### config.mk
export PLATFORM = asap7
export DESIGN_NAME = fetch_pc_gen
export DESIGN_NICKNAME = d
export VERILOG_FILES = /design/src/rtl/fetch_pc_gen.sv
export SDC_FILE = /design/constraint.sdc
export NUM_CORES = 1
export LEC_CHECK = 0
export ABC_AREA = 1
export ABC_CLOCK_PERIOD_IN_PS = 2880
export BUFFER_PORTS_ARGS = -buffer_cell BUFx4_ASAP7_75t_R
export CORE_ASPECT_RATIO = 0.7
export CORE_MARGIN = 1
export CORE_UTILIZATION = 38
export CORNER = BC
export CTS_CLUSTER_SIZE = 28
export DETAILED_ROUTE_END_ITERATION = 8
export PLACE_DENSITY = 0.56
export SLEW_MARGIN = 15
export SYNTH_ARGS = -nofsm -noshare
export SYNTH_HDL_FRONTEND = slang
export SYNTH_SLANG_ARGS = --single-unit
### constraint.sdc
# times in ps, capacitances in fF
create_clock -name clock -period 2880 [get_ports clock]
set_clock_uncertainty 10 [all_clocks]
set_input_delay 288 -clock clock [delete_from_list [all_inputs] [get_ports clock]]
set_output_delay 288 -clock clock [all_outputs]
set_load 2 [all_outputs]
### src/rtl/fetch_pc_gen.sv
// Fetch-stage PC generator: one outstanding I-cache request, same-cycle branch
// prediction query on the response, and a small fetch queue feeding decode.
module fetch_pc_gen #(
    parameter int FQ_DEPTH  = 4,
    parameter int OBQ_IDX_W = 5
) (
    input  logic                 clock,
    input  logic                 reset,
    input  logic                 enable,
    output logic                 mem_req_valid,
    output logic [31:0]          mem_req_pc,
    input  logic                 mem_rsp_valid,
    input  logic [31:0]          mem_rsp_inst,
    input  logic                 mem_rsp_is_branch,
    output logic                 bp_if_branch,
    output logic [31:0]          bp_if_pc,
    input  logic                 bp_next_pc_valid,
    input  logic [31:0]          bp_next_pc,
    input  logic [OBQ_IDX_W-1:0] bp_next_pc_index,
    input  logic                 rt_redirect,
    input  logic [31:0]          rt_redirect_pc,
    output logic                 fq_valid,
    output logic [31:0]          fq_pc,
    output logic [31:0]          fq_inst,
    output logic [31:0]          fq_npc,
    output logic                 fq_pred_taken,
    output logic [OBQ_IDX_W-1:0] fq_obq_idx,
    input  logic                 id_ready
);

    localparam int PTR_W = (FQ_DEPTH > 1) ? $clog2(FQ_DEPTH) : 1;
    localparam int CNT_W = PTR_W + 1;

    typedef enum logic [1:0] {
        S_FETCH = 2'd0,
        S_WAIT  = 2'd1,
        S_FULL  = 2'd2,
        S_DROP  = 2'd3
    } state_t;

    state_t                 r_state;
    state_t                 w_state_nxt;
    logic [31:0]            r_pc;
    logic [PTR_W-1:0]       r_head;
    logic [PTR_W-1:0]       r_tail;
    logic [CNT_W-1:0]       r_count;
    logic [CNT_W-1:0]       w_count_nxt;

    logic [31:0]            r_fq_pc    [FQ_DEPTH];
    logic [31:0]            r_fq_inst  [FQ_DEPTH];
    logic [31:0]            r_fq_npc   [FQ_DEPTH];
    logic                   r_fq_taken [FQ_DEPTH];
    logic [OBQ_IDX_W-1:0]   r_fq_idx   [FQ_DEPTH];

    logic                   w_full;
    logic                   w_empty;
    logic                   w_issue;
    logic                   w_push;
    logic                   w_pop;
    logic                   w_bp_query;
    logic                   w_taken;
    logic [31:0]            w_npc;
    logic [OBQ_IDX_W-1:0]   w_idx;

    assign w_full      = (r_count == CNT_W'(FQ_DEPTH));
    assign w_empty     = (r_count == {CNT_W{1'b0}});
    assign w_issue     = (r_state == S_FETCH) && enable && !w_full && !rt_redirect;
    // A redirect kills both the response being captured and any pop by decode.
    assign w_push      = (r_state == S_WAIT) && mem_rsp_valid && !rt_redirect;
    assign w_pop       = !w_empty && id_ready && !rt_redirect;
    assign w_bp_query  = w_push && mem_rsp_is_branch;
    assign w_taken     = w_bp_query && bp_next_pc_valid;
    assign w_npc       = w_taken ? bp_next_pc : (r_pc + 32'd4);
    assign w_idx       = w_bp_query ? bp_next_pc_index : {OBQ_IDX_W{1'b0}};
    assign w_count_nxt = r_count + CNT_W'(w_push) - CNT_W'(w_pop);

    // FSM state register
    always_ff @(posedge clock or posedge reset) begin
        if (reset) begin
            r_state <= S_FETCH;
        end else begin
            r_state <= w_state_nxt;
        end
    end

    // FSM next-state logic; redirect overrides every state
    always_comb begin
        w_state_nxt = r_state;
        if (rt_redirect) begin
            if (((r_state == S_WAIT) || (r_state == S_DROP)) && !mem_rsp_valid) begin
                w_state_nxt = S_DROP;
            end else begin
                w_state_nxt = S_FETCH;
            end
        end else begin
            case (r_state)
                S_FETCH: begin
                    if (w_issue) begin
                        w_state_nxt = S_WAIT;
                    end else begin
                        w_state_nxt = S_FETCH;
                    end
                end
                S_WAIT: begin
                    if (!mem_rsp_valid) begin
                        w_state_nxt = S_WAIT;
                    end else if (w_count_nxt == CNT_W'(FQ_DEPTH)) begin
                        w_state_nxt = S_FULL;
                    end else begin
                        w_state_nxt = S_FETCH;
                    end
                end
                S_FULL: begin
                    if (w_pop) begin
                        w_state_nxt = S_FETCH;
                    end else begin
                        w_state_nxt = S_FULL;
                    end
                end
                S_DROP: begin
                    if (mem_rsp_valid) begin
                        w_state_nxt = S_FETCH;
                    end else begin
                        w_state_nxt = S_DROP;
                    end
                end
                default: begin
                    w_state_nxt = S_FETCH;
                end
            endcase
        end
    end

    // FSM outputs and queue head; everything reads zero while reset is held
    always_comb begin
        mem_req_valid = 1'b0;
        mem_req_pc    = 32'd0;
        bp_if_branch  = 1'b0;
        bp_if_pc      = 32'd0;
        fq_valid      = 1'b0;
        fq_pc         = 32'd0;
        fq_inst       = 32'd0;
        fq_npc        = 32'd0;
        fq_pred_taken = 1'b0;
        fq_obq_idx    = {OBQ_IDX_W{1'b0}};
        if (!reset) begin
            mem_req_valid = w_issue;
            mem_req_pc    = r_pc;
            bp_if_branch  = w_bp_query;
            bp_if_pc      = r_pc;
            fq_valid      = !w_empty;
            fq_pc         = r_fq_pc[r_head];
            fq_inst       = r_fq_inst[r_head];
            fq_npc        = r_fq_npc[r_head];
            fq_pred_taken = r_fq_taken[r_head];
            fq_obq_idx    = r_fq_idx[r_head];
        end else begin
            mem_req_valid = 1'b0;
            bp_if_branch  = 1'b0;
        end
    end

    // PC and queue pointers
    always_ff @(posedge clock or posedge reset) begin
        if (reset) begin
            r_pc    <= 32'd0;
            r_head  <= {PTR_W{1'b0}};
            r_tail  <= {PTR_W{1'b0}};
            r_count <= {CNT_W{1'b0}};
        end else if (rt_redirect) begin
            r_pc    <= rt_redirect_pc;
            r_head  <= {PTR_W{1'b0}};
            r_tail  <= {PTR_W{1'b0}};
            r_count <= {CNT_W{1'b0}};
        end else begin
            if (w_push) begin
                r_pc   <= w_npc;
                r_tail <= r_tail + PTR_W'(1);
            end else begin
                r_pc   <= r_pc;
                r_tail <= r_tail;
            end
            if (w_pop) begin
                r_head <= r_head + PTR_W'(1);
            end else begin
                r_head <= r_head;
            end
            r_count <= w_count_nxt;
        end
    end

    // Queue storage, written at the tail on each accepted response
    always_ff @(posedge clock or posedge reset) begin
        if (reset) begin
            for (int i = 0; i < FQ_DEPTH; i++) begin
                r_fq_pc[i]    <= 32'd0;
                r_fq_inst[i]  <= 32'd0;
                r_fq_npc[i]   <= 32'd0;
                r_fq_taken[i] <= 1'b0;
                r_fq_idx[i]   <= {OBQ_IDX_W{1'b0}};
            end
        end else if (w_push) begin
            r_fq_pc[r_tail]    <= r_pc;
            r_fq_inst[r_tail]  <= mem_rsp_inst;
            r_fq_npc[r_tail]   <= w_npc;
            r_fq_taken[r_tail] <= w_taken;
            r_fq_idx[r_tail]   <= w_idx;
        end else begin
            r_fq_pc[r_tail]    <= r_fq_pc[r_tail];
            r_fq_inst[r_tail]  <= r_fq_inst[r_tail];
            r_fq_npc[r_tail]   <= r_fq_npc[r_tail];
            r_fq_taken[r_tail] <= r_fq_taken[r_tail];
            r_fq_idx[r_tail]   <= r_fq_idx[r_tail];
        end
    end

endmodule

# Word-level counts from Yosys, hierarchy flattened
# Index checks and enable logic that the tools add are counted.
# word_totals
register_bits,449
input_bits,109
word_cells,137
# op_classes
addsub,5
n_lt_le_gt_ge,3
n_eq_ne,5
muxes,77
bitwise,2
n_reduce_logical,20
# op_table
cell,n
$bwmux W128,6
$mux W32,20
$bmux W32 S2,6
$mux W128,3
$demux W32 S2,1
$bwmux W20,2
$mux W5,7
$add A32 B3 Y32 const B,1
$bmux W5 S2,2
$mux W2,10
$mux W20,1
$logic_and A1 B1 Y1,11
$demux W5 S2,1
$mux W1,10
$bwmux W4,2
$pmux W2 S4,1
$eq A3 B3 Y1 const B,2
$ge A3 B3 Y1 const B,2
$not A2 Y3,2
$add A2 B1 Y2 const B,2
$bmux W1 S2,2
$eq A2 B2 Y1 const B,2
$logic_not A1 Y1,4
$mux W4,1
10 further kinds,11

# Logic depth before layout (Yosys ltp)
# Gate-level depths: netlist of the first run.
# depth
ltp_word,10
ltp_mapped,11
mapped_depth_nobuf,11

# Least setup slack after synthesis of the first run
# No wires, ideal clock.
# synth_timing
path_type,in2out
from,input reset
to,output bp_if_branch
t_arrival_ps,1370.5
required_ps,2582.0
path_slack_ps,1211.5
cell_stages,3
path_buffers,1
path_cell_list,BUFx2 INVx1 AND2x2
# synth_between
elab_chain_cells,1
# synth_lines
element,line,source
"start, declared",8,"input logic reset,"
$mux W1,146,if (!reset) begin
"end, declared",15,"output logic bp_if_branch,"
# No other way between the ends.

# Final worst setup path of the first run
# layout_timing
from,input rt_redirect
to,output bp_if_branch
# layout_between
elab_chain_cells,4
# layout_lines
element,line,source
"start, declared",20,"input logic rt_redirect,"
$logic_not A1 Y1,69,assign w_push = (r_state == S_WAIT) && mem_rsp_valid && !rt_redirect;
$logic_and A1 B1 Y1,69,
$logic_and A1 B1 Y1,71,assign w_bp_query = w_push && mem_rsp_is_branch;
$mux W1,146,
# No other way between the ends.

==> results, run 1 <==
- The number of clock buffers inserted by TritonCTS is 24.
- The most numerous cell on the critical path is BUFx4_ASAP7_75t_R.
- Post-CTS repair changed the size of 0 cells.
- In this run, distinct cell masters in the synthesized netlist total 31.
- Entering global routing, the biggest net connects 129 pins.
- The count of final hold-check violations was 0.
- The TritonCTS clock tree is done.
- For this design, the slowest cell found on the critical path is NAND2x2_ASAP7_75t_R.
- After clock tree synthesis, the clock-pin slew on the worst setup and hold paths is 15 ps.
- The part of the total power dissipated in combinational logic is 40.4%.
- The setup-violating endpoint count in the final report is 0.
- For the worst setup path, the data required time is 2582 ps.
- STA classifies the critical path endpoint as a primary output.
- Buffers inserted to repair hold after CTS numbered 0.
- The cell total after placement is 3147.
- The detailed placer's ending HPWL is 6.12 mm.
- Counting instances, the worst hold path has a depth of 1.
- The number of buffers and inverters on the critical path is 3.
- The worst path uses 31.0% of the clock period.
- The number of antenna diodes in the final layout is 0.
- The number of placement rows is 93.
- The detail route stage leaves a number of antenna-violating nets equal to 0.
- The post-detailed-placement cell area is 388 um^2.
- In this run the static leakage power is 0.202 uW.
- For this run, the number of standard cells in the final layout without fillers is 3194.
- Data arrives at the worst endpoint at 594 ps.
- The run finished with clean final reports.
- Summed over all nets, wire length on M4 after detailed routing comes to 1.00 mm.
- The total M3 wirelength after detailed routing is 4.28 mm.
- The initial DRC count is 528.
- The number of detailed-routing iterations run before antenna repair is 4.
- The cell area that synthesis handed to floorplanning was 347 um^2.
- The share of post-route cells with drive strength above 1 is 16.6%.
- The area of the die is 1040 um^2.
- The average wire per cell in the routed design is 2.98 um.
- For the pin with the worst max-slew slack, the measured transition is 248 ps.
- The shortest period the worst path allows is 892 ps.
- The worst hold path begins at r_fq_npc[102].
- Setup repair after global routing left no endpoint under its margin.
- The gate count after technology mapping is 2385.
- After detailed routing, the number of vias per cell comes to 7.99.
- The die span in y is 27.3 um.
- The reported max-cap violation count is 0.
- STA classifies the critical path startpoint as an input pin.
- The total congestion overflow after global routing is 0.
- In this run the deepest clock path goes through 3 buffers.
- The placer congestion estimate is 0.563.
- In this run, synthesis produced a sequential element count of 449.
- The cell class contributing the biggest share of worst-path delay is simple AND/OR/NAND/NOR gates.
- The count of input and output buffers is 277.
- Walking the worst path, the cells encountered are BUFx4 > INVx1 > NAND2x2 > NOR2x2 > AND2x2 > BUFx4.
- The maximum resistive drop on vdd is 0.000651 V.
- The worst setup path is of the in2out kind.
- The cell chosen for the clock root is BUFx8_ASAP7_75t_R.
- In this run, flip-flops and latches consume 38.8% of the power.
- The placeable core area is 906 um^2.
- For this run, the slowest stage of the critical path takes 83 ps.
- Of all nets on the critical path, the largest fanout is 41.
- The tightest slew margin relative to the limit is 22.6%.
- The share of the yosys chip area belonging to registers is 49.1%.
- The slack of the worst reg-to-reg path is 2239 ps.
- The worst min-delay path endpoint is r_fq_npc[102].
- At the end of the flow, the number of nets in the layout was 3053.
- The capture point of the worst reg-to-reg path is r_fq_inst[94].
- The initial utilization of the core area, before any placement, comes to 38.3%.
- Overall power consumption after layout is estimated at 816 uW.
- The buffer count from post-CTS setup fixing is 0.
- Internal power comes to 532 uW.
- Clock tree synthesis found a total of 449 sinks.
- The via count of the first global-routing pass is 22786.
- The power density over the cells is 2050 nW/um^2.
- The total negative slack for setup checks is 0 ps.
- The detailed-route DRC error count is 0.
- Global routing used 10.8% of the available tracks across all layers.
- The clock network burns 20.9% of the power.
- Relative to the synthesized area, the layout overhead comes to 14.9%.
- The routed wire length is 9.53 mm.
- In this run switching power makes up 34.7% of total power.
- The number of slew-limit violations in the final report is 0.
- The tightest min-delay check is of the reg2reg type.
- The number of cells on the worst reg-to-reg path is 8.
- For this run, the number of Yosys warnings is 1.
- The via count is 25512.
- Static timing analysis puts the maximum clock frequency at 1120 MHz.
- Summed over all nets, the switching power comes to 284 uW.
- The mean post-synth cell area is 0.145 um^2.
- The worst-case hold slack is 30.6 ps.
- The first global-routing pass estimated 14.1 mm of wire.
- The filler cells instantiated in the layout total 4509.
- The number of top-level pins is 278.
- The launching point of the worst reg2reg path is r_tail[1].
- CTS built an H-tree with a depth of 1.
- The die is 38.1 um wide.
- Clock latency on the worst-skew pair, taken at its later pin, is 77 ps.
- In the final routing, the length of wire on M2 measures 3.89 mm.
- With fillers left out, the area of the finished cells amounts to 398 um^2.
Yosys cell counts:
cell,number,area share [%]
AND2x2_ASAP7_75t_R,88,2.2
AND3x1_ASAP7_75t_R,16,0.40
AND3x2_ASAP7_75t_R,1,0.029
AND4x1_ASAP7_75t_R,3,0.088
AO21x1_ASAP7_75t_R,768,19
AO221x1_ASAP7_75t_R,1,0.042
AO22x1_ASAP7_75t_R,5,0.19
AO32x1_ASAP7_75t_R,1,0.034
AOI21x1_ASAP7_75t_R,188,6.3
AOI22x1_ASAP7_75t_R,28,1.2
BUFx2_ASAP7_75t_R,195,4.1
BUFx3_ASAP7_75t_R,23,0.58
BUFx4f_ASAP7_75t_R,1,0.034
DFFASRHQNx1_ASAP7_75t_R,449,49
FAx1_ASAP7_75t_R,1,0.059
INVx1_ASAP7_75t_R,55,0.69
INVx2_ASAP7_75t_R,8,0.13
NAND2x1_ASAP7_75t_R,26,0.66
NAND2x2_ASAP7_75t_R,3,0.13
NAND3x1_ASAP7_75t_R,5,0.23
NOR2x1_ASAP7_75t_R,380,9.6
NOR2x2_ASAP7_75t_R,4,0.17
OA21x2_ASAP7_75t_R,15,0.44
OAI21x1_ASAP7_75t_R,82,2.8
OAI22x1_ASAP7_75t_R,14,0.59
OR2x2_ASAP7_75t_R,9,0.23
OR3x1_ASAP7_75t_R,1,0.025
OR4x1_ASAP7_75t_R,1,0.029
TIEHIx1_ASAP7_75t_R,1,0.013
XNOR2x2_ASAP7_75t_R,2,0.092
XOR2x2_ASAP7_75t_R,11,0.51
power by group through the flow:
| stage | clock network [uW] | registers, uW | logic, uW |
|---|---|---|---|
| 6_report | 170 | 316 | 329 |
| 5_1_grt | 179 | 319 | 344 |
| 4_1_cts | 173 | 317 | 329 |
| 3_5_place_dp | 0 | 322 | 328 |
| 3_3_place_gp | 0 | 321 | 326 |
| 2_1_floorplan | 0 | 328 | 254 |
registers in the layout (all words and copies together), names as in the netlist:
| name | cells |
|---|---|
| r_pc | 32 |
| r_fq_inst | 128 |
| r_tail | 2 |
| r_fq_idx | 20 |
| r_fq_npc | 128 |
| r_count | 3 |
| r_fq_taken | 4 |
| r_fq_pc | 128 |
| r_head | 2 |
| r_state | 2 |
cell usage in the layout, fill, tap and decap left out, types with 6 or more instances in the layout:
| master | instances |
|---|---|
| AOI21x1_ASAP7_75t_R | 188 |
| INVx2_ASAP7_75t_R | 8 |
| AOI22x1_ASAP7_75t_R | 28 |
| INVx3_ASAP7_75t_R | 8 |
| AND2x2_ASAP7_75t_R | 86 |
| INVx1_ASAP7_75t_R | 52 |
| NAND2x1_ASAP7_75t_R | 26 |
| OAI21x1_ASAP7_75t_R | 82 |
| AO21x1_ASAP7_75t_R | 768 |
| DFFASRHQNx1_ASAP7_75t_R | 449 |
| INVx4_ASAP7_75t_R | 7 |
| NOR2x1_ASAP7_75t_R | 378 |
| BUFx6f_ASAP7_75t_R | 9 |
| AND3x1_ASAP7_75t_R | 16 |
| BUFx16f_ASAP7_75t_R | 25 |
| BUFx3_ASAP7_75t_R | 14 |
| TIEHIx1_ASAP7_75t_R | 449 |
| OAI22x1_ASAP7_75t_R | 14 |
| XOR2x2_ASAP7_75t_R | 11 |
| OA21x2_ASAP7_75t_R | 15 |
| NOR2x2_ASAP7_75t_R | 6 |
| BUFx4_ASAP7_75t_R | 277 |
| OR2x2_ASAP7_75t_R | 9 |
logic make-up (layout without fill, tap and decap cells):
group | Yosys count | after routing | share of synthesized area, %
AO/OA/AOI/OAI | 1102 | 1102 | 30.9
XOR/XNOR | 13 | 13 | 0.601
adder cells (fa/ha/maj) | 1 | 1 | 0.0589
buffers and inverters | 282 | 410 | 5.54
flip-flops | 449 | 449 | 49.1
other | 1 | 449 | 0.0126
AND/OR/NAND/NOR | 537 | 537 | 13.8
worst max-delay path by stage:
| stage | slack, ps | end | cells after the start | start |
|---|---|---|---|---|
| floorplan | 1211 | bp_if_branch | 3 | reset |
| global placement | 2007 | bp_if_branch | 6 | rt_redirect |
| detailed placement | 2001 | bp_if_branch | 6 | rt_redirect |
| CTS | 2000 | bp_if_branch | 6 | rt_redirect |
| global route | 1978 | bp_if_branch | 6 | rt_redirect |
| finish | 1988 | bp_if_branch | 6 | rt_redirect |
layer usage:
metal | vias to the layer above | GRT usage [%]
M1 | 8737 | -
M2 | 14702 | 28.4
M3 | 1810 | 20.2
M4 | 261 | 2.35
M5 | 2 | 2.33
M6 | 0 | 0
M7 | - | 0
stage by stage:
stage	util, %	worst slack, ps
5_1_grt	44.0	1978
3_5_place_dp	42.8	2001
3_3_place_gp	42.8	2007
4_1_cts	43.9	2000
6_report	44.0	1988
2_1_floorplan	-	1211
layout make-up:
| cell class | count | area (um^2) | share of cell area (%) |
|---|---|---|---|
| flip-flops and latches | 449 | 170 | 42.7 |
| well taps | 233 | 6.79 | 1.71 |
| tie cells | 449 | 19.6 | 4.93 |
| repair buffers | 303 | 31.8 | 7.97 |
| clock inverters | 14 | 1.18 | 0.296 |
| clock buffers | 30 | 8.31 | 2.09 |
| inverters | 63 | 2.96 | 0.743 |
| multi-input cells | 1653 | 158 | 39.6 |
Power figures use the tool's default switching activity.
==> run 2: changes to the inputs <==
--- a/config.mk
+++ b/config.mk
@@ -5,8 +5,8 @@
 export SDC_FILE = /design/constraint.sdc
 export NUM_CORES = 1
 export LEC_CHECK = 0
-export ABC_AREA = 1
-export ABC_CLOCK_PERIOD_IN_PS = 2880
+export ABC_AREA = 0
+export ABC_CLOCK_PERIOD_IN_PS = 830
 export BUFFER_PORTS_ARGS = -buffer_cell BUFx4_ASAP7_75t_R
 export CORE_ASPECT_RATIO = 0.7
 export CORE_MARGIN = 1
==> constraint.sdc (replaced) <==
# times in ps, capacitances in fF
create_clock -name clock -period 830 [get_ports clock]
set_clock_uncertainty 10 [all_clocks]
set_input_delay 83 -clock clock [delete_from_list [all_inputs] [get_ports clock]]
set_output_delay 83 -clock clock [all_outputs]
set_load 2 [all_outputs]
==> run 2 against run 1 <==
Against the previous run:
- critical path depth stayed put
- synthesized cell count grew 10%
- count of clock-buffer cells in the layout is 1 higher
- sequential power rose to 4.0 times the previous value
- total power rose to 3.9 times the previous value
- critical path type is now reg2out
- largest power group unchanged
- cell count increased by 6.7%
- sequential share of layout area down 1.8 points
- flip-flop and latch count did not move
- hold slack got worse by 21 ps
- global-route usage grew 0.15 points
==> results, run 2 <==
- The transition time at the pin with the least slew margin is 257 ps.
- The type of the worst setup path is reg2out.
- The via count of the first global-routing pass is 23242.
- STA classifies the critical path endpoint as a primary output.
- The number of buffers and inverters on the critical path is 3.
- The synthesized cell area is 365 um^2.
- The count of input and output buffers is 277.
- CTS placed an instance of BUFx8_ASAP7_75t_R at the clock tree root.
- VDD sags by at most 0.00243 V.
- The most frequent cell after synthesis is DFFASRHQNx1_ASAP7_75t_R.
- The multi-input gate area in the final layout is 166 um^2.
- The power density over the cells is 7680 nW/um^2.
- The via count is 26861.
- Counting along the longest clock path gives a buffer depth of 3.
- The signal on the critical path passes through BUFx3 > BUFx6f > NAND2x1 > OA211x2 > OA21x2 > BUFx4.
- The average vias per placed instance is 7.88.
- After synthesis, the most frequently instantiated cells are DFFASRHQNx1_ASAP7_75t_R (449), NAND2x1_ASAP7_75t_R (447), OA21x2_ASAP7_75t_R (334).
- The library cell with the largest summed area after synthesis is DFFASRHQNx1_ASAP7_75t_R.
- The share of Yosys cell area claimed by the top area cell type is 46.6%.
- The placeable core area is 949 um^2.
- The top cell types in the final layout, fill and taps aside, are DFFASRHQNx1_ASAP7_75t_R (449), TIEHIx1_ASAP7_75t_R (449), NAND2x1_ASAP7_75t_R (447).
- The initial core utilization is 38.5%.
- The worst hold path belongs to the class in2reg.
- In the post-synthesis netlist, the biggest area contributors are DFFASRHQNx1_ASAP7_75t_R (47%), NAND2x1_ASAP7_75t_R (11%), OA21x2_ASAP7_75t_R (9.3%).
- The post-synthesis cell type count is 37.
- TritonCTS built the clock tree.
- After detailed routing, the average wire length per cell comes to 3.01 um.
- The count of final hold-check violations is 0.
- Of all nets on the critical path, the largest fanout is 98.
- The reported max-cap violation count is 0.
- After layout, the worst setup slack is 265 ps.
- The diode insertion count for antenna repair is 0.
- The pin count of the biggest net entering global routing is 106.
- In this run, the number of DRC markers left after iteration 0 of detailed routing was 618.
- At the end of routability-driven placement, the weighted congestion stood at 0.587.
- On the worst path, the slowest cell contributes a delay of 104 ps.
- The flop and latch count out of synthesis is 449.
- Setup repair after global routing left no endpoint under its margin.
- The clock sink count is 449.
- The count of warnings emitted by yosys is 1.
- The die extent in x is 39.1 um.
- The tightest slew margin relative to the limit is 19.6%.
- The analysis attributes to cell leakage a power of 0.231 uW.
- The share of the yosys chip area belonging to registers is 46.6%.
- For this run, design rule violations remaining after detail routing come to 0.
- The run finished with clean final reports.
- The flip-flop and latch area is 170 um^2.
- The die span in y is 27.9 um.
- In this design, the largest share of critical-path delay is due to buffers and inverters.
- For the finished layout, the period the worst path requires is 565 ps.
- The number of clock buffers inserted by TritonCTS is 24.
- Counting the fill cells in the layout gives 4716.
- The most used flip-flop cell after synthesis is DFFASRHQNx1_ASAP7_75t_R.
- On the critical path, the stage with the largest delay is an instance of DFFASRHQNx1_ASAP7_75t_R.
- The area of the die is 1090 um^2.
- At the placement stage, the worst setup path has a slack of 371 ps.
- After clock tree synthesis, the clock-pin slew on the worst setup and hold paths is 16 ps.
- The final critical path takes up 68.0% of the cycle.
- STA classifies the critical path startpoint as a flip-flop.
- The later pin in the worst-skew pair is clocked with a latency of 78 ps.
- The synthesis-to-layout area growth is 13.7%.
- STA puts the critical path data arrival time at 472 ps.
- The proportion of synthesized flip-flops having asynchronous set or reset is 100%.
- The buffer count from post-CTS setup fixing is 0.
- The setup-violating endpoint count in the final report is 0.
- The gate count after technology mapping is 2624.
- For this run the aggregate overflow at the end of global routing stands at 0.
- In this run the number of H-tree levels came out at 1.
- Static timing analysis puts the maximum clock frequency at 1770 MHz.
- Detailed placement finished with a half-perimeter wire length of 6.81 mm.
- The total negative slack for setup checks is 0 ps.
- The number of hold buffers added after CTS was 0.
- The count of cells resized by post-cts repair is 0.
- The data required time of the critical path is 737 ps.
- The number of placement rows is 95.
- The first global-routing pass estimated 14.9 mm of wire.
- Pin placement for this block handled 278 I/O pins.
- The largest registers in the layout are r_fq_inst (128), r_fq_npc (128), r_fq_pc (128).
- The average instance in the mapped netlist occupies 0.139 um^2.
- The count of nets left with antenna violations once routing finished came out at 0.
- The routed wire length is 10.3 mm.
- The net count reported at finish is 3261.
- The total routing resource utilization after global routing is 11.0%.
- The number of detailed-routing iterations run before antenna repair is 4.
- The share of post-route cells with drive strength above 1 is 35.7%.
- The number of slew-limit violations in the final report came to 0.
[run 2: routing by layer]
layer  track usage (%)  part of all wire (%)  vias to the layer above  routed length [um]
M3                20.5                    45                     1882                4630
M7                   0                     0                        -                   0
M6                   0                     0                        0                   0
M5                1.54                   2.4                        0                 249
M1                   -                     -                     9242                   -
M2                27.4                    40                    15492                4120
M4                4.56                    12                      245                1270
[run 2: kinds of logic after synthesis]
| kind of cell | after synthesis | share of synthesized area (%) |
|---|---|---|
| compound gates | 860 | 24.9 |
| xor+xnor | 16 | 0.702 |
| fa+ha+maj | 1 | 0.0559 |
| buf+inv | 481 | 7.97 |
| flops | 449 | 46.6 |
| other cells | 1 | 0.0120 |
| simple gates | 816 | 19.8 |
[run 2: worst paths after layout]
| kind | startpoint | endpoint | slack, ps | cells after the start |
|---|---|---|---|---|
| setup / recovery | r_head[0] | fq_inst[17] | 265 | 6 |
| hold / removal | mem_rsp_valid | r_state[0] | 9 | 2 |
| setup reg to reg | r_tail[0] | r_fq_inst[34] | 346 | 5 |
| hold reg to reg | r_fq_pc[40] | r_fq_pc[40] | 30 | 1 |
| max in group asynchronous | reset | r_fq_npc[38] | 577 | 4 |
| min in group asynchronous | reset | r_fq_pc[93] | 72 | 2 |
[run 2: layout make-up]
type	instances	area share (%)
inverter	222	2.35
tap	238	1.67
tie	449	4.73
multi-input combinational	1693	40.0
sequential	449	41.0
timing repair buffer	312	7.86
clock buffer	31	1.97
clock inverter	13	0.453
[run 2: through the flow]
| stage | cells | power, uW | utilization, % | instance area [um^2] | hold slack [ps] |
|---|---|---|---|---|---|
| after floorplan | 3072 | 2310 | - | 385 | 28.4 |
| after global placement | 3360 | 2600 | 42.6 | 405 | 29.5 |
| after detailed placement | 3360 | 2600 | 42.6 | 405 | 29.9 |
| after CTS | 3404 | 3200 | 43.7 | 415 | 2.87 |
| after global routing | 3407 | 3290 | 43.8 | 416 | 3.57 |
| final | 3407 | 3190 | 43.8 | 416 | 9.08 |
[run 2: report_power, final]
part / switching [uW] / internal, uW / total (uW)
sequential: 213 / 1040 / 1250
clock: 306 / 288 / 594
combinational: 603 / 743 / 1350
total: 1120 / 2070 / 3190
